### config.mk
export PLATFORM = asap7
export DESIGN_NAME = logo_motion
export DESIGN_NICKNAME = d
export VERILOG_FILES = /design/src/rtl/logo_motion.sv
export SDC_FILE = /design/constraint.sdc
export NUM_CORES = 1
export LEC_CHECK = 0
export ABC_CLOCK_PERIOD_IN_PS = 230
export BUFFER_PORTS_ARGS = -buffer_cell BUFx2_ASAP7_75t_R
export CAP_MARGIN = 5
export CORE_UTILIZATION = 57
export CORNER = BC
export DETAILED_ROUTE_END_ITERATION = 8
export GPL_TIMING_DRIVEN = 0
export PLACE_DENSITY = 0.91
export SYNTH_ARGS = -nofsm -noshare
export SYNTH_HDL_FRONTEND = slang
export SYNTH_SLANG_ARGS = --single-unit
### constraint.sdc
# times in ps, capacitances in fF
create_clock -name clk -period 230 [get_ports clk]
set_input_delay 57.5 -clock clk [delete_from_list [all_inputs] [get_ports clk]]
set_output_delay 57.5 -clock clk [all_outputs]
set_load 3 [all_outputs]
### src/rtl/logo_motion.sv
// logo_motion: bouncing-logo position generator for a raster display.
//   Counts frames through a blanking-time strobe (x_px==0, y_px==V_ACTIVE).
//   Every FRAME_DIV frames it moves the logo top-left corner STEP pixels per
//   axis. On hitting a wall it clamps to that wall and reverses that axis.
// Ports:
//   clk        pixel clock (one pixel per cycle)
//   clr        synchronous active-high reset
//   pause      (LOGO_PAUSE_EN only) freezes frame counting and motion
//   x_px/y_px  current scan position
//   x_logo/y_logo  logo top-left corner
//   dir_x/dir_y    1 = right/down, 0 = left/up
//   bounce     one-cycle pulse when either axis hit a wall on an update
//   corner     one-cycle pulse when both axes hit on the same update
// Build option: define LOGO_PAUSE_EN to add the pause input.
module logo_motion #(
   parameter int H_ACTIVE    = 640,
   parameter int V_ACTIVE    = 480,
   parameter int width_logo  = 80,
   parameter int height_logo = 96,
   parameter int STEP        = 1,
   parameter int FRAME_DIV   = 1,
   parameter int X_INIT      = 0,
   parameter int Y_INIT      = 0
) (
   input  logic       clk,
   input  logic       clr,
`ifdef LOGO_PAUSE_EN
   input  logic       pause,
`endif
   input  logic [9:0] x_px,
   input  logic [9:0] y_px,
   output logic [9:0] x_logo,
   output logic [9:0] y_logo,
   output logic       dir_x,
   output logic       dir_y,
   output logic       bounce,
   output logic       corner
);

   localparam logic [10:0] X_MAX    = 11'(H_ACTIVE - width_logo);
   localparam logic [10:0] Y_MAX    = 11'(V_ACTIVE - height_logo);
   localparam logic [10:0] STEP_W   = 11'(STEP);
   localparam logic [7:0]  DIV_LAST = 8'(FRAME_DIV - 1);

   typedef enum logic [1:0] {S_WAIT, S_EVAL, S_COMMIT} state_t;

   state_t     state_q, state_d;
   logic       cmp_q;
   logic [7:0] fcnt_q, fcnt_d;
   logic [9:0] x_q, x_d, y_q, y_d;
   logic       dx_q, dx_d, dy_q, dy_d;
   logic       bounce_q, bounce_d, corner_q, corner_d;

   logic       cmp_d, strobe, run, accept;
   logic [11:0] nx_pack, ny_pack;

   // One axis step in 11-bit unsigned arithmetic. Returns {hit, dir, pos}.
   // Moving toward a wall clamps to it (never overshoots), so out-of-range
   // initial positions are pulled back into range on the first update.
   function automatic logic [11:0] axis_next(input logic [9:0]  pos,
                                             input logic        dir,
                                             input logic [10:0] lim);
      logic [10:0] p;
      logic [10:0] sum;
      logic        hit;
      logic        d;
      p   = {1'b0, pos};
      sum = p + STEP_W;
      if (dir) begin
         hit = (sum >= lim);
         d   = ~hit;
         p   = hit ? lim : sum;
      end else begin
         hit = (p <= STEP_W);
         d   = hit;
         p   = hit ? 11'd0 : p - STEP_W;
      end
      return {hit, d, p[9:0]};
   endfunction

   // Frame strobe: rising edge of the registered blanking-position compare,
   // so holding the scan at the strobe position yields a single strobe.
   assign cmp_d  = (x_px == 10'd0) && (y_px == 10'(V_ACTIVE));
   assign strobe = cmp_d & ~cmp_q;

`ifdef LOGO_PAUSE_EN
   assign run = ~pause;
`else
   assign run = 1'b1;
`endif

   // Strobes are only counted while idle; EVAL/COMMIT ignore them.
   assign accept  = strobe & run & (state_q == S_WAIT);
   assign nx_pack = axis_next(x_q, dx_q, X_MAX);
   assign ny_pack = axis_next(y_q, dy_q, Y_MAX);

   always_comb begin
      state_d  = state_q;
      fcnt_d   = fcnt_q;
      x_d      = x_q;
      y_d      = y_q;
      dx_d     = dx_q;
      dy_d     = dy_q;
      bounce_d = 1'b0;
      corner_d = 1'b0;
      case (state_q)
         S_WAIT: begin
            if (accept) begin
               if (fcnt_q == DIV_LAST) begin
                  fcnt_d  = 8'd0;
                  state_d = S_EVAL;
               end else begin
                  fcnt_d  = fcnt_q + 8'd1;
               end
            end
         end
         S_EVAL: begin
            // New position is registered here so it is visible, with the
            // bounce/corner pulse, throughout the COMMIT cycle.
            x_d      = nx_pack[9:0];
            dx_d     = nx_pack[10];
            y_d      = ny_pack[9:0];
            dy_d     = ny_pack[10];
            bounce_d = nx_pack[11] | ny_pack[11];
            corner_d = nx_pack[11] & ny_pack[11];
            state_d  = S_COMMIT;
         end
         S_COMMIT: state_d = S_WAIT;
         default:  state_d = S_WAIT;
      endcase
   end

   always_ff @(posedge clk) begin
      if (clr) begin
         state_q  <= S_WAIT;
         cmp_q    <= 1'b0;
         fcnt_q   <= 8'd0;
         x_q      <= 10'(X_INIT);
         y_q      <= 10'(Y_INIT);
         dx_q     <= 1'b1;
         dy_q     <= 1'b1;
         bounce_q <= 1'b0;
         corner_q <= 1'b0;
      end else begin
         state_q  <= state_d;
         cmp_q    <= cmp_d;
         fcnt_q   <= fcnt_d;
         x_q      <= x_d;
         y_q      <= y_d;
         dx_q     <= dx_d;
         dy_q     <= dy_d;
         bounce_q <= bounce_d;
         corner_q <= corner_d;
      end
   end

   assign x_logo = x_q;
   assign y_logo = y_q;
   assign dir_x  = dx_q;
   assign dir_y  = dy_q;
   assign bounce = bounce_q;
   assign corner = corner_q;

endmodule

### asap7_excerpts/config.mk
# From asap7/config.mk (excerpt)
# The design's config.mk overrides what is set with ?=.
export DONT_USE_CELLS          = *x1p*_ASAP7* *xp*_ASAP7*
export DONT_USE_CELLS          += SDF* ICG*
export PLACE_DENSITY ?= 0.60
export MIN_ROUTING_LAYER       ?= M2
export MIN_CLK_ROUTING_LAYER   ?= M4
export MAX_ROUTING_LAYER       ?= M7
### asap7_excerpts/tech.lef
# From asap7/lef/asap7_tech_1x_201209.lef (excerpt)
LAYER M1
  TYPE ROUTING ;
  DIRECTION VERTICAL ;
  PITCH 0.036 ;
  WIDTH 0.018 ;
END M1
LAYER M2
  TYPE ROUTING ;
  DIRECTION HORIZONTAL ;
  WIDTH 0.018 ;
  PITCH 0.045 0.036 ;
END M2
LAYER M3
  TYPE ROUTING ;
  DIRECTION VERTICAL ;
  PITCH 0.036 ;
  WIDTH 0.018 ;
END M3
LAYER M4
  TYPE ROUTING ;
  DIRECTION HORIZONTAL ;
  PITCH 0.048 ;
  WIDTH 0.024 ;
END M4
LAYER M5
  TYPE ROUTING ;
  DIRECTION VERTICAL ;
  PITCH 0.048 ;
  WIDTH 0.024 ;
END M5
LAYER M6
  TYPE ROUTING ;
  DIRECTION HORIZONTAL ;
  PITCH 0.064 ;
  WIDTH 0.032 ;
END M6
LAYER M7
  TYPE ROUTING ;
  DIRECTION VERTICAL ;
  PITCH 0.064 ;
  WIDTH 0.032 ;
  TYPE ROUTING ;
  DIRECTION VERTICAL ;
END M7
# From asap7/lef/asap7sc7p5t_28_R_1x_220121a.lef (excerpt)
SITE asap7sc7p5t
  CLASS CORE ;
  SIZE 0.054 BY 0.270 ;
END asap7sc7p5t
### asap7_excerpts/setRC.tcl
# From asap7/setRC.tcl (excerpt)
# Resistance in kohm and capacitance in fF, per um of wire. Final timing uses extracted values instead.
set_layer_rc -layer M2 -resistance 4.62311E-02 -capacitance 1.84542E-01
set_layer_rc -layer M3 -resistance 3.63251E-02 -capacitance 1.53955E-01
set_layer_rc -layer M4 -resistance 2.03083E-02 -capacitance 1.89434E-01
set_layer_rc -layer M5 -resistance 1.93005E-02 -capacitance 1.71593E-01
set_layer_rc -layer M6 -resistance 1.18619E-02 -capacitance 1.76146E-01
set_layer_rc -layer M7 -resistance 1.25311E-02 -capacitance 1.47030E-01
set_wire_rc -signal -resistance 3.23151E-02 -capacitance 1.73323E-01
set_wire_rc -clock -resistance 5.13971E-02 -capacitance 1.44549E-01
### asap7_excerpts/cells.lib
/* Excerpt of the cell library that the flow read, with its values unchanged. It holds, for a
   selection of cell families, the type with the most instances after synthesis of run 1. Some cells
   of the worst setup path after layout of run 1 are included. Delay tables are given for some arcs
   of that path. Further tables are examples, with their first few index points only. Units and
   nominal conditions, the same in each file, are given once. Everything else is left out. */
/* asap7/lib/NLDM/asap7sc7p5t_AO_RVT_FF_nldm_211120.lib.gz */
library (asap7sc7p5t_AO_RVT_FF_nldm_211120) {
  delay_model : table_lookup;
  capacitive_load_unit (1,ff);
  leakage_power_unit : "1pW";
  time_unit : "1ps";
  voltage_unit : "1V";
  nom_temperature : 0;
  nom_voltage : 0.77;
  operating_conditions (PVT_0P77V_0C) {
    process : 1;
    temperature : 0;
    voltage : 0.77;
  }
  cell (AO21x1_ASAP7_75t_R) {
    area : 0.08748;
    leakage_power () {
      value : 82.0151;
    }
    pin (Y) {
      direction : output;
      function : "(A1 * A2) + (B)";
    }
    pin (A1) {
      direction : input;
      capacitance : 0.620008;
    }
    pin (A2) {
      direction : input;
      capacitance : 0.634173;
    }
    pin (B) {
      direction : input;
      capacitance : 0.634463;
    }
  }
}
/* asap7/lib/NLDM/asap7sc7p5t_INVBUF_RVT_FF_nldm_220122.lib.gz */
library (asap7sc7p5t_INVBUF_RVT_FF_nldm_211120) {
  lu_table_template (delay_template_7x7_x1) {
    variable_1 : input_net_transition;
    variable_2 : total_output_net_capacitance;
  }
  cell (BUFx2_ASAP7_75t_R) {
    area : 0.0729;
    pin (Y) {
      direction : output;
      function : "A";
      timing () {
        related_pin : "A";
        timing_sense : positive_unate;
        timing_type : combinational;
        cell_fall (delay_template_7x7_x1) {
          index_1 ("5, 10, 20, 40, 80, 160, 320");
          index_2 ("1.44, 2.88, 5.76, 11.52, 23.04, 46.08, 92.16");
          values ( \
            "13.3951, 15.6055, 19.421, 26.363, 39.8217, 66.6058, 120.096", \
            "15.033, 17.2451, 21.0313, 27.9712, 41.4448, 68.2199, 121.71", \
            "18.1586, 20.3794, 24.1683, 31.066, 44.5322, 71.325, 124.821", \
            "22.9131, 25.2633, 29.1814, 36.1697, 49.6531, 76.4239, 129.922", \
            "29.5341, 32.0679, 36.0939, 43.2757, 56.7233, 83.4518, 136.725", \
            "38.7051, 41.5085, 45.8997, 53.2235, 66.7106, 93.3994, 146.873", \
            "51.8613, 55.0698, 59.9474, 67.7138, 81.4166, 108.192, 161.789" \
          );
        }
      }
    }
    pin (A) {
      direction : input;
      capacitance : 0.577042;
    }
  }
  cell (INVx1_ASAP7_75t_R) {
    area : 0.04374;
    leakage_power () {
      value : 32.6162;
    }
    pin (Y) {
      direction : output;
      function : "!A";
      timing () {
        related_pin : "A";
        timing_sense : negative_unate;
        timing_type : combinational;
        cell_rise (delay_template_7x7_x1) {
          index_1 ("5, 10, 20, 40, 80, 160, 320");
          index_2 ("0.72, 1.44, 2.88, 5.76, 11.52, 23.04, 46.08");
          values ( \
            "5.14806, 7.10554, 10.9386, 18.4988, 33.611, 63.8098, 124.057", \
            "6.61307, 8.77241, 12.5882, 20.1878, 35.2695, 65.3812, 125.717", \
            "8.68634, 11.5546, 16.0743, 23.6779, 38.7117, 68.7532, 129.057", \
            "11.5826, 15.3862, 21.4407, 30.6086, 45.8807, 76.0423, 136.01", \
            "15.5679, 20.7902, 28.861, 41.2033, 59.6935, 89.9615, 149.886", \
            "21.3729, 28.3053, 39.0587, 55.8996, 80.5968, 117.616, 178.899", \
            "30.1036, 39.2435, 53.6985, 75.924, 109.691, 159.007, 233.942" \
          );
        }
      }
    }
    pin (A) {
      direction : input;
      capacitance : 0.683716;
    }
  }
}
/* asap7/lib/NLDM/asap7sc7p5t_OA_RVT_FF_nldm_211120.lib.gz */
library (asap7sc7p5t_OA_RVT_FF_nldm_211120) {
  cell (OA211x2_ASAP7_75t_R) {
    area : 0.11664;
    leakage_power () {
      value : 109.87;
    }
    pin (Y) {
      direction : output;
      function : "(A1 * B * C) + (A2 * B * C)";
    }
    pin (A1) {
      direction : input;
      capacitance : 0.541166;
    }
    pin (A2) {
      direction : input;
      capacitance : 0.570419;
    }
    pin (B) {
      direction : input;
      capacitance : 0.437017;
    }
    pin (C) {
      direction : input;
      capacitance : 0.447261;
    }
  }
}
/* asap7/lib/NLDM/asap7sc7p5t_SIMPLE_RVT_FF_nldm_211120.lib.gz */
library (asap7sc7p5t_SIMPLE_RVT_FF_nldm_250407) {
  power_lut_template (power_template_7x7) {
    variable_1 : input_transition_time;
    variable_2 : total_output_net_capacitance;
  }
  cell (OR4x1_ASAP7_75t_R) {
    area : 0.10206;
    cell_leakage_power : 68.2901;
    leakage_power () {
      value : 68.2901;
    }
    pin (Y) {
      direction : output;
      function : "(A) + (B) + (C) + (D)";
      internal_power () {
        related_pin : "D";
        rise_power (power_template_7x7) {
          index_1 ("5, 10, 20");
          index_2 ("0.72, 1.44, 2.88");
          values ( \
            "0.312288, 0.322456, 0.33174", \
            "0.309583, 0.319919, 0.328465", \
            "0.306128, 0.313366, 0.321875" \
          );
        }
      }
    }
    pin (A) {
      direction : input;
      capacitance : 0.65693;
    }
    pin (B) {
      direction : input;
      capacitance : 0.613645;
    }
    pin (C) {
      direction : input;
      capacitance : 0.612334;
    }
    pin (D) {
      direction : input;
      capacitance : 0.630443;
    }
  }
}
/* asap7/lib/NLDM/asap7sc7p5t_SEQ_RVT_FF_nldm_220123.lib */
library (asap7sc7p5t_SEQ_RVT_FF_nldm_220123) {
  lu_table_template (delay_template_7x7) {
    variable_1 : input_net_transition;
    variable_2 : total_output_net_capacitance;
  }
  power_lut_template (passive_power_template_7x1) {
    variable_1 : input_transition_time;
  }
  cell (DFFHQNx1_ASAP7_75t_R) {
    area : 0.2916;
    leakage_power () {
      value : 150.698;
    }
    pin (QN) {
      direction : output;
      function : "IQN";
      timing () {
        related_pin : "CLK";
        timing_sense : non_unate;
        timing_type : rising_edge;
        cell_fall (delay_template_7x7) {
          index_1 ("5, 10, 20, 40, 80, 160, 320");
          index_2 ("0.72, 1.44, 2.88, 5.76, 11.52, 23.04, 46.08");
          values ( \
            "32.221, 35.789, 41.5655, 50.4255, 65.2031, 92.4605, 145.878", \
            "33.746, 37.3171, 43.095, 51.954, 66.7169, 93.9906, 147.409", \
            "36.461, 40.0331, 45.8049, 54.6668, 69.46, 96.7046, 150.123", \
            "40.3932, 43.9543, 49.7248, 58.5865, 73.3693, 100.627, 154.045", \
            "45.564, 49.1282, 54.8955, 63.7651, 78.5317, 105.809, 159.231", \
            "52.3004, 55.8437, 61.6145, 70.4879, 85.2735, 112.537, 165.966", \
            "60.604, 64.1543, 69.9242, 78.7897, 93.5819, 120.861, 174.31" \
          );
        }
      }
    }
    pin (CLK) {
      direction : input;
      capacitance : 0.52201;
      internal_power () {
        when : "(!D * !QN)";
        fall_power (passive_power_template_7x1) {
          index_1 ("5, 10");
          values ( \
            "0.729938, 0.724046" \
          );
        }
      }
    }
    pin (D) {
      direction : input;
      capacitance : 0.62135;
    }
    ff (IQN,IQNN) {
      clocked_on : "CLK";
      next_state : "!D";
    }
  }
}
The excerpt's cells in the synthesized netlist of run 1 --
Instances and area:
- DFFHQNx1 | count 35, area 10.206 µm²
- INVx1 | count 34, area 1.487 µm²
- AO21x1 | count 19, area 1.662 µm²
- OR4x1 | count 17, area 1.735 µm²
- OA211x2 | count 12, area 1.400 µm²
- BUFx2 | count 6, area 0.437 µm²
- types not in the excerpt (31) | count 162, area 18.502 µm²
- all cells | count 285, area 35.429 µm²

Slew, load and delay along the final worst setup path of run 1 --
Extracted parasitics: loads include the wires, and delays are computed at the effective capacitance, not at the whole load.
Launch: path kind reg-to-output, launch clock arrival 38.1 ps
Arc by arc:
- DFFHQNx1 | pins CLK->QN, edge in and out rise->fall, input wire delay 0.0 ps, input transition 23.6 ps, fanout 3, output load 2.25 fF, cell delay 43.9 ps
- BUFx2 | pins A->Y, edge in and out fall->fall, input wire delay 0.1 ps, input transition 22.0 ps, fanout 10, output load 7.88 fF, cell delay 26.4 ps
- INVx1 | pins A->Y, edge in and out fall->rise, input wire delay 1.3 ps, input transition 24.7 ps, fanout 5, output load 3.75 fF, cell delay 19.7 ps
- BUFx2 | pins A->Y, edge in and out rise->rise, input wire delay 0.2 ps, input transition 27.8 ps, fanout 1, output load 3.11 fF, cell delay 21.1 ps
End of the path: arrival 151.0 ps, data required time 172.5 ps, path slack 21.5 ps

==> results of run 1 <==
sequential cells by signal, indices dropped and copies added, names as in the netlist:
name,cells
bounce,1
cmp_q,1
corner,1
dir_x,1
dir_y,1
fcnt_q,8
state_q,2
x_logo,10
y_logo,10
cells by family (layout without fill, tap and decap cells):
logic type                Yosys count  count (layout)  synth area share [%]
AOI/OAI and AO/OA                  84              84                  27.6
xor gates and xnor gates           14              14                  6.38
buffers and inverters              56             107                  10.6
DFF                                35              35                  28.8
and+or+nand+nor                    96              96                  26.6
path summary, 6_finish.rpt:
check	end	start	slack, ps
worst min-delay path	state_q[0]	clr	37
worst min register to register	fcnt_q[3]	fcnt_q[3]	41
worst max register to register	x_logo[7]	x_logo[1]	29
worst max-delay path	y_logo[0]	y_logo[0]	21
per-layer routing:
layer,GRT usage (%),share of wire [%],wire length [µm]
M7,0,0,0
M6,0,0,0
M5,3.83,6.1,44
M4,2.65,11,80
M3,18.7,48,350
M2,19.2,34,247
through the flow:
step / area (µm²) / utilization, % / worst slack, ps
floorplan: 35.4 / - / 16.5
global placement: 40.3 / 68.0 / 0.516
detailed placement: 40.3 / 68.0 / -1.05
CTS: 41.0 / 69.2 / 22.7
global route: 41.0 / 69.2 / 17.9
finish: 41.0 / 69.2 / 21.5
worst register-to-register path, stage by stage (launching register included):
cell	delay, ps
DFFHQNx1	46
BUFx3	23
AND5x1	41
AND3x1	27
XNOR2x2	26
OA21x2	17
AOI221x1	10
layout by cell type, fill, tap and decap left out, types with 2 or more instances in the layout:
cell type / instances
XNOR2x2: 11
AOI221x1: 3
OA22x2: 3
BUFx2: 55
AND5x1: 4
DFFHQNx1: 35
OAI21x1: 12
INVx1: 34
AO221x1: 4
AND4x1: 10
NAND3x1: 2
AND3x1: 12
OA21x2: 12
XOR2x2: 2
NAND2x1: 7
BUFx4: 4
OR2x2: 4
OA211x2: 12
NOR2x1: 5
OR4x1: 17
OR5x1: 6
OR3x1: 15
AOI211x1: 4
AO21x1: 19
AND2x2: 8
BUFx3: 4
BUFx6f: 7
AOI21x1: 8
AO32x1: 6
OR4x2: 2
power by group through the flow:
stage          registers, µW  logic, µW  clock network, µW
6_report                 231       41.9                150
2_1_floorplan            241       29.3                  0
3_5_place_dp             241       41.9                  0
4_1_cts                  231       42.0                149
5_1_grt                  232       43.7                154
3_3_place_gp             241       41.3                  0
Yosys cell counts, types with 2 or more instances:
| master | number |
|---|---|
| BUFx6f | 7 |
| NAND3x1 | 2 |
| OR2x2 | 4 |
| NOR2x1 | 5 |
| INVx1 | 34 |
| AND4x1 | 10 |
| XNOR2x2 | 11 |
| OR4x1 | 17 |
| DFFHQNx1 | 35 |
| OA22x2 | 3 |
| AND3x1 | 12 |
| AOI211x1 | 4 |
| BUFx4 | 4 |
| AND2x2 | 8 |
| AND5x1 | 4 |
| AO221x1 | 4 |
| OA211x2 | 12 |
| NAND2x1 | 7 |
| OA21x2 | 12 |
| AOI221x1 | 3 |
| AO21x1 | 19 |
| OR5x1 | 6 |
| OR4x2 | 2 |
| AOI21x1 | 8 |
| BUFx3 | 4 |
| AO32x1 | 6 |
| BUFx2 | 6 |
| OAI21x1 | 12 |
| OR3x1 | 15 |
| XOR2x2 | 2 |
layout make-up:
cell class,instances,area [µm²]
Timing Repair Buffer,44,3.21
Fill cell,323,18.2
Sequential cell,35,10.2
Buffer,21,2.22
Clock buffer,7,0.714
Inverter,35,1.55
Tap cell,56,1.63
Multi-Input combinational cell,194,21.5
==> flow_metrics.env, run 1 <==
export IMPL_grt_start_max_net_pins=11
export IMPL_cp_buffers_inverters=3
export IMPL_cpMostUsedCell="BUFx2"
export IMPL_critPathLaunchType="flop"
export IMPL_p_int_uw=321
export IMPL_rsz0062_at_grt="false"
export IMPL_synth_ff_type="DFFHQNx1"
export IMPL_dp_cells=385
export IMPL_clk_latency_ps=40
export IMPL_initial_utilization_pct=59.9
export IMPL_overflow=0
export IMPL_clk_pin_slew_worst_paths_ps=24
export IMPL_ys_seq_elements=35
export IMPL_areaGrowthSynthToFinish_pct=15.7
export IMPL_yosysWarnings=1
export IMPL_synth_top_area_share_pct=28.8
export IMPL_drt_wl_total_um=723
export IMPL_n_antenna_cell=0
export IMPL_finClkSkew_ps=3.67
export IMPL_vias=2926
export IMPL_fin_crit_sh_pct=90.7
export IMPL_worst_ep_arrival_time_ps=151
export IMPL_ff2ff_path_depth=6
export IMPL_synth_avg_cell_area_um2=0.124
export IMPL_ctsHtreeMaxLevel=2
export IMPL_path_class="flop to output port"
export IMPL_critPathSlowestCell="DFFHQNx1"
export IMPL_required_ps=173
export IMPL_cts_made_buffers=5
export IMPL_async_reset_ff_share_pct=0
export IMPL_hpwl_um=537
export IMPL_via_per_inst=7.46
export IMPL_synth_fp_nets=307
export IMPL_hold_class="input port to flop"
export IMPL_post_cts_setup_buffer_count=0
export IMPL_clkPwrFrac_pct=35.5
export IMPL_cp_end_kind="output port"
export IMPL_cp_max_fo=10
export IMPL_synth_area_leaders="DFFHQNx1, XNOR2x2, OR4x1"
export IMPL_clock_fmax_ghz=4.80
export IMPL_avgRoutedWirePerCell_um=1.84
export IMPL_clock_root_buffer="BUFx2"
export IMPL_drtIter0Drc=45
export IMPL_gp_congestion=0.549
export IMPL_post_cts_resized=0
export IMPL_final_layout_size_suffix_gt1_share_pct=39.0
export IMPL_grt_pass1_wl_um=1180
export IMPL_slowest_delay_ps=44
export IMPL_seqPwrFrac_pct=54.6
export IMPL_synthDistinctLibCells=37
export IMPL_fin_total_pwr_uw=424
export IMPL_synth_seq_area_share_pct=28.8
export IMPL_clockBufferDepth=2
export IMPL_cts_tree="built"
export IMPL_hold_violations=0
export IMPL_maxCapViolations=0
export IMPL_crit_path_cell_trace="BUFx2, INVx1, BUFx2"
export IMPL_dieHeight_um=9.88
export IMPL_power_density_nw_per_um2=10300
export IMPL_synth_largest_area_cell="DFFHQNx1"
export IMPL_fin_cells=392
export IMPL_synthCells=285
export IMPL_drt_antenna_violating_nets=0
export IMPL_slew_limit_headroom_pct=83.4
export IMPL_timing_hold_ws_ps=37.4
export IMPL_drc=0
export IMPL_p_leak_uw=0.0297
export IMPL_status="complete, no violations"
export IMPL_setup_tns_ps=0
export IMPL_setup_violations_final=0
export IMPL_track_usage_pct=9.14
export IMPL_rows=28
export IMPL_synth_cell_area_um2=35.4
export IMPL_worst_pin_slew_ps=53.0
export IMPL_hold_depth=3
export IMPL_cp_num_cells=3
export IMPL_die_w_um=9.88
export IMPL_p_sw_uw=103
export IMPL_cts_num_sinks=35
export IMPL_crit_family="buffers and inverters"
export IMPL_drt_first_pass_iters=4
export IMPL_grt_pass1_vias=2686
export IMPL_io_pins=46
export IMPL_p_sw_share_pct=24.2
export IMPL_cts_hold_buf=0
export IMPL_port_buffers=44
export IMPL_timing_final_max_slew_violations=0
export IMPL_min_period_ps=209
export IMPL_core_um2=59.2
export IMPL_irDropWorstVdd_mv=3.73
export IMPL_nets=358
export IMPL_combPwrFrac_pct=9.9
export IMPL_die_area_um2=97.7
(Power assumes the default switching activity.)
==> run 2: changes to the inputs <==
--- a/config.mk
+++ b/config.mk
@@ -5,7 +5,7 @@
 export SDC_FILE = /design/constraint.sdc
 export NUM_CORES = 1
 export LEC_CHECK = 0
-export ABC_CLOCK_PERIOD_IN_PS = 230
+export ABC_CLOCK_PERIOD_IN_PS = 207
 export BUFFER_PORTS_ARGS = -buffer_cell BUFx2_ASAP7_75t_R
 export CAP_MARGIN = 5
 export CORE_UTILIZATION = 57
==> constraint.sdc (replaced) <==
# times in ps, capacitances in fF
create_clock -name clk -period 207 [get_ports clk]
set_input_delay 51.75 -clock clk [delete_from_list [all_inputs] [get_ports clk]]
set_output_delay 51.75 -clock clk [all_outputs]
set_load 3 [all_outputs]
==> run 2 against run 1 <==
Net effect:
- clock-buffer cell count fell by 1
- worst setup slack got worse by 16 ps
- final area rose by 0.18%
- register-to-register slack got worse by 23 ps
- cell count rose by 0.26%
- combinational power rose by 11%
- via count barely moved
- sequential power rose by 11%
- total power rose by 12%
- largest cell class unchanged
- largest power group unchanged
==> flow_metrics.env, run 2 (synthesis results as in run 1) <==
export IMPL_status="complete, no violations"
export IMPL_nets=358
export IMPL_grt_pass1_wl_um=1180
export IMPL_power_density_nw_per_um2=11600
export IMPL_die_w_um=9.88
export IMPL_fin_cells=393
export IMPL_ff2ff_path_depth=6
export IMPL_grt_pass1_vias=2663
export IMPL_hold_violations=0
export IMPL_clkPwrFrac_pct=36.1
export IMPL_core_um2=59.2
export IMPL_setup_tns_ps=0
export IMPL_timing_final_max_slew_violations=0
export IMPL_hold_start="clr"
export IMPL_cts_num_sinks=35
export IMPL_die_area_um2=97.7
export IMPL_p_int_uw=352
export IMPL_cp_end_kind="flop"
export IMPL_p_sw_uw=123
export IMPL_reg2reg_from="x_logo[1]"
export IMPL_path_class="flop to flop"
export IMPL_clock_fmax_ghz=4.96
export IMPL_final_layout_size_suffix_gt1_share_pct=39.5
export IMPL_irDropWorstVdd_mv=4.45
export IMPL_vias=2927
export IMPL_hold_class="input port to flop"
export IMPL_avgRoutedWirePerCell_um=1.79
export IMPL_cts_hold_buf=0
export IMPL_areaGrowthSynthToFinish_pct=15.9
export IMPL_p_sw_share_pct=25.8
export IMPL_fin_crit_sh_pct=97.5
export IMPL_track_usage_pct=9.05
export IMPL_port_buffers=44
export IMPL_drtIter0Drc=47
export IMPL_p_leak_uw=0.0297
export IMPL_cts_made_buffers=5
export IMPL_clk_pin_slew_worst_paths_ps=27
export IMPL_rows=28
export IMPL_dp_cells=385
export IMPL_mostFrequentLayoutCells="BUFx2, DFFHQNx1, INVx1"
export IMPL_dieHeight_um=9.88
export IMPL_drt_antenna_violating_nets=0
export IMPL_worst_ep_arrival_time_ps=229
export IMPL_drt_wl_total_um=704
export IMPL_seqPwrFrac_pct=54.1
export IMPL_drt_first_pass_iters=4
export IMPL_drc=0
export IMPL_fin_util_pct=69.4
export IMPL_fin_area_um2=41.1
export IMPL_clk_latency_ps=40
export IMPL_critPathLaunchType="flop"
export IMPL_slowest_delay_ps=44
export IMPL_fin_total_pwr_uw=475
export IMPL_required_ps=234
export IMPL_clockBufferDepth=2
export IMPL_initial_utilization_pct=59.9
export IMPL_grt_start_max_net_pins=13
export IMPL_crit_path_cell_trace="BUFx3, AND5x1, AND3x1, XNOR2x2, OA21x2, AOI221x1"
export IMPL_post_cts_setup_buffer_count=0
export IMPL_ctsHtreeMaxLevel=2
export IMPL_finClkSkew_ps=3.31
export IMPL_overflow=0
export IMPL_maxCapViolations=0
export IMPL_io_pins=46
export IMPL_dpl_cell_area_um2=40.3
export IMPL_cp_max_fo=10
export IMPL_critPathSlowestCell="DFFHQNx1"
export IMPL_hpwl_um=533
export IMPL_setup_violations_final=0
export IMPL_fillCellCount=320
export IMPL_r2r_end="x_logo[7]"
export IMPL_combPwrFrac_pct=9.8
export IMPL_min_to="state_q[0]"
export IMPL_post_cts_resized=0
export IMPL_worst_pin_slew_ps=54.2
export IMPL_r2r_slack_ps=5
export IMPL_gp_congestion=0.548
export IMPL_clock_root_buffer="BUFx2"
export IMPL_n_antenna_cell=0
export IMPL_hold_depth=3
export IMPL_slew_limit_headroom_pct=83.1
export IMPL_cts_tree="built"
export IMPL_min_period_ps=202
export IMPL_via_per_inst=7.45
export IMPL_final_common_cell="BUFx2"
export IMPL_rsz0062_at_grt="false"
run 2: layout make-up:
cell class              count  area [µm²]  share of cell area, %
clock buffers               6       0.598                   1.46
repair buffers             44        3.21                   7.81
multi-input cells         194        21.5                   52.3
plain buffers              21        2.22                   5.40
clock inverters             2       0.175                  0.426
well taps                  56        1.63                   3.98
inverters                  35        1.56                   3.80
flip-flops and latches     35        10.2                   24.9
run 2: layer usage:
metal / up-vias / wire length (µm) / global-route usage (%)
M5: 0 / 36 / 3.32
M2: 1530 / 237 / 19.7
M1: 1149 / - / -
M7: - / 0 / 0
M4: 37 / 75 / 2.69
M3: 211 / 354 / 18.2
M6: 0 / 0 / 0
run 2: worst max-delay path by stage:
| stage | slack, ps | startpoint | depth (start not counted) | end |
|---|---|---|---|---|
| floorplan | 0.8 | x_px[9] | 5 | fcnt_q[6] |
| global placement | -15 | x_px[9] | 6 | fcnt_q[4] |
| detailed placement | -16 | x_px[9] | 6 | fcnt_q[4] |
| CTS | 3 | y_logo[0] | 3 | y_logo[0] |
| global route | 1 | x_logo[1] | 6 | x_logo[7] |
| finish | 5 | x_logo[1] | 6 | x_logo[7] |
run 2: power groups by stage:
stage          registers, µW  clock network, µW  logic (µW)
2_1_floorplan            267                  0        32.6
4_1_cts                  257                171        46.6
5_1_grt                  257                178        48.4
6_report                 257                171        46.5
3_3_place_gp             268                  0        45.8
3_5_place_dp             268                  0        46.4
run 2: metrics by stage:
step | setup slack, ps | hold WS [ps]
floorplan | 0.778 | 36.7
global placement | -14.8 | 38.9
detailed placement | -15.8 | 39.2
CTS | 2.93 | 30.2
global route | 1.20 | 29.6
finish | 5.21 | 30.5
run 2: critical path: cells and delay by family, from the launching register on:
kind / cells / cell delay (ps)
AOI/OAI and AO/OA: 2 / 28
xor gates and xnor gates: 1 / 26
buffers and inverters: 1 / 22
and+or+nand+nor: 2 / 67
DFF: 1 / 44
==> run 3: changes to the inputs <==
--- a/config.mk
+++ b/config.mk
@@ -8,11 +8,13 @@
 export ABC_CLOCK_PERIOD_IN_PS = 207
 export BUFFER_PORTS_ARGS = -buffer_cell BUFx2_ASAP7_75t_R
 export CAP_MARGIN = 5
-export CORE_UTILIZATION = 57
+export CELL_PAD_IN_SITES_DETAIL_PLACEMENT = 1
+export CELL_PAD_IN_SITES_GLOBAL_PLACEMENT = 2
+export CORE_UTILIZATION = 36
 export CORNER = BC
 export DETAILED_ROUTE_END_ITERATION = 8
 export GPL_TIMING_DRIVEN = 0
-export PLACE_DENSITY = 0.91
+export PLACE_DENSITY = 0.9
 export SYNTH_ARGS = -nofsm -noshare
 export SYNTH_HDL_FRONTEND = slang
 export SYNTH_SLANG_ARGS = --single-unit
==> run 3 against run 2 <==
Net effect:
- combinational power rose by 3%
- worst setup slack improved by 0.18 ps
- first-iteration DRC count rose by 55%
- total power fell by 3.3%
- largest cell class unchanged
- global-route usage fell by 2.0 points
- clock-buffer cell count rose by 2
- die area rose by 45%
- sequential share of layout area fell by 0.32 points
- cell count rose by 4.1%
- non-clock buffer count did not move
- wire length rose by 14%
==> flow_metrics.env, run 3 (synthesis results as in run 1) <==
export IMPL_nets=358
export IMPL_io_pins=46
export IMPL_overflow=0
export IMPL_cts_made_buffers=5
export IMPL_initial_utilization_pct=36.9
export IMPL_slowest_delay_ps=45
export IMPL_combPwrFrac_pct=10.4
export IMPL_clkPwrFrac_pct=33.6
export IMPL_port_buffers=44
export IMPL_hold_violations=0
export IMPL_core_um2=96.1
export IMPL_fin_crit_sh_pct=97.4
export IMPL_setup_tns_ps=0
export IMPL_cp_max_fo=10
export IMPL_cp_end_kind="flop"
export IMPL_gp_congestion=0.533
export IMPL_avgRoutedWirePerCell_um=1.96
export IMPL_p_sw_uw=117
export IMPL_die_area_um2=142
export IMPL_grt_start_max_net_pins=11
export IMPL_rsz0062_at_grt="false"
export IMPL_cts_tree="built"
export IMPL_clock_root_buffer="BUFx2"
export IMPL_crit_family="compound AO/OA/AOI/OAI gates"
export IMPL_dieHeight_um=11.9
export IMPL_power_density_nw_per_um2=11000
export IMPL_mostFrequentLayoutCells="BUFx2, DFFHQNx1, INVx1"
export IMPL_critPathLaunchType="flop"
export IMPL_finClkSkew_ps=3.53
export IMPL_p_int_uw=342
export IMPL_seqPwrFrac_pct=56.0
export IMPL_worst_ep_arrival_time_ps=233
export IMPL_dpl_cell_area_um2=40.7
export IMPL_clock_fmax_ghz=4.96
export IMPL_p_sw_share_pct=25.5
export IMPL_drc=0
export IMPL_hold_class="input port to flop"
export IMPL_final_layout_size_suffix_gt1_share_pct=39.8
export IMPL_drt_wl_total_um=803
export IMPL_final_common_cell="BUFx2"
export IMPL_crit_path_cell_trace="BUFx3, OR4x2, AO21x1, AOI21x1, OA21x2, AND3x1"
export IMPL_grt_pass1_vias=2926
export IMPL_clk_pin_slew_worst_paths_ps=27
export IMPL_rows=36
export IMPL_status="complete, no violations"
export IMPL_required_ps=238
export IMPL_cp_buffers_inverters=1
export IMPL_cts_num_sinks=35
export IMPL_path_class="flop to flop"
export IMPL_p_leak_uw=0.0297
export IMPL_maxCapViolations=0
export IMPL_track_usage_pct=7.05
export IMPL_timing_final_max_slew_violations=0
export IMPL_clk_latency_ps=39
export IMPL_vias=2908
export IMPL_areaGrowthSynthToFinish_pct=17.4
export IMPL_critPathSlowestCell="DFFHQNx1"
export IMPL_irDropWorstVdd_mv=3.11
export IMPL_hpwl_um=604
export IMPL_min_period_ps=202
export IMPL_via_per_inst=7.11
export IMPL_drt_first_pass_iters=3
export IMPL_slew_limit_headroom_pct=82.2
export IMPL_setup_violations_final=0
export IMPL_drt_antenna_violating_nets=0
export IMPL_fin_area_um2=41.6
export IMPL_n_antenna_cell=0
export IMPL_drtIter0Drc=73
export IMPL_grt_pass1_wl_um=1290
export IMPL_worst_pin_slew_ps=56.9
export IMPL_ctsHtreeMaxLevel=2
export IMPL_clockBufferDepth=2
export IMPL_die_w_um=11.9
export IMPL_cts_hold_buf=0
run 3: power by group through the flow:
stage	logic, µW	clock network [µW]	registers [µW]
2_1_floorplan	32.6	0	267
3_3_place_gp	46.7	0	268
3_5_place_dp	47.3	0	268
4_1_cts	47.3	155	257
5_1_grt	49.8	163	257
6_report	47.7	155	257
run 3: worst register-to-register path: cells and delay by family, from the launching register on:
| family | cells | stage delay, ps |
|---|---|---|
| AOI/OAI and AO/OA | 3 | 71 |
| buffers and inverters | 1 | 24 |
| DFF | 1 | 45 |
| and+or+nand+nor | 2 | 53 |
run 3: final timing paths:
kind | startpoint | endpoint | slack, ps | depth (start not counted)
max | x_logo[1] | corner | 5 | 6
min reg2reg | fcnt_q[3] | fcnt_q[3] | 40 | 1
max reg2reg | x_logo[1] | corner | 5 | 6
min | clr | state_q[0] | 32 | 3
run 3: layout make-up:
class,count,area (µm²)
tap,72,2.10
inverter,35,1.56
clock buffer,8,0.671
fill,670,54.5
timing repair buffer,44,3.21
multi-input combinational,194,21.6
buffer,21,2.22
sequential,35,10.2
run 3: timing repair:
action	in CTS	in global routing
resized for setup	0	2
setup buffers	0	0
endpoints found under the setup margin	0	2
endpoints found under the hold margin	0	0
run 3: metal layers:
layer,GRT usage (%),vias up,wire (µm)
M1,-,1148,-
M2,15.3,1604,307
M3,14.9,119,404
M4,2.14,37,63
M5,1.77,0,28
M6,0,0,0
M7,0,-,0
run 3: through the flow:
stage | setup WS (ps) | cells | total power [µW] | hold slack [ps] | util (%)
3_5_place_dp | -16.6 | 401 | 315 | 38.6 | 42.4
5_1_grt | 0.697 | 409 | 470 | 31.5 | 43.3
6_report | 5.39 | 409 | 460 | 32.3 | 43.3
4_1_cts | 1.57 | 409 | 460 | 31.0 | 43.1
2_1_floorplan | 0.778 | 285 | 300 | 36.7 | -
3_3_place_gp | -15.2 | 401 | 314 | 38.6 | 42.4
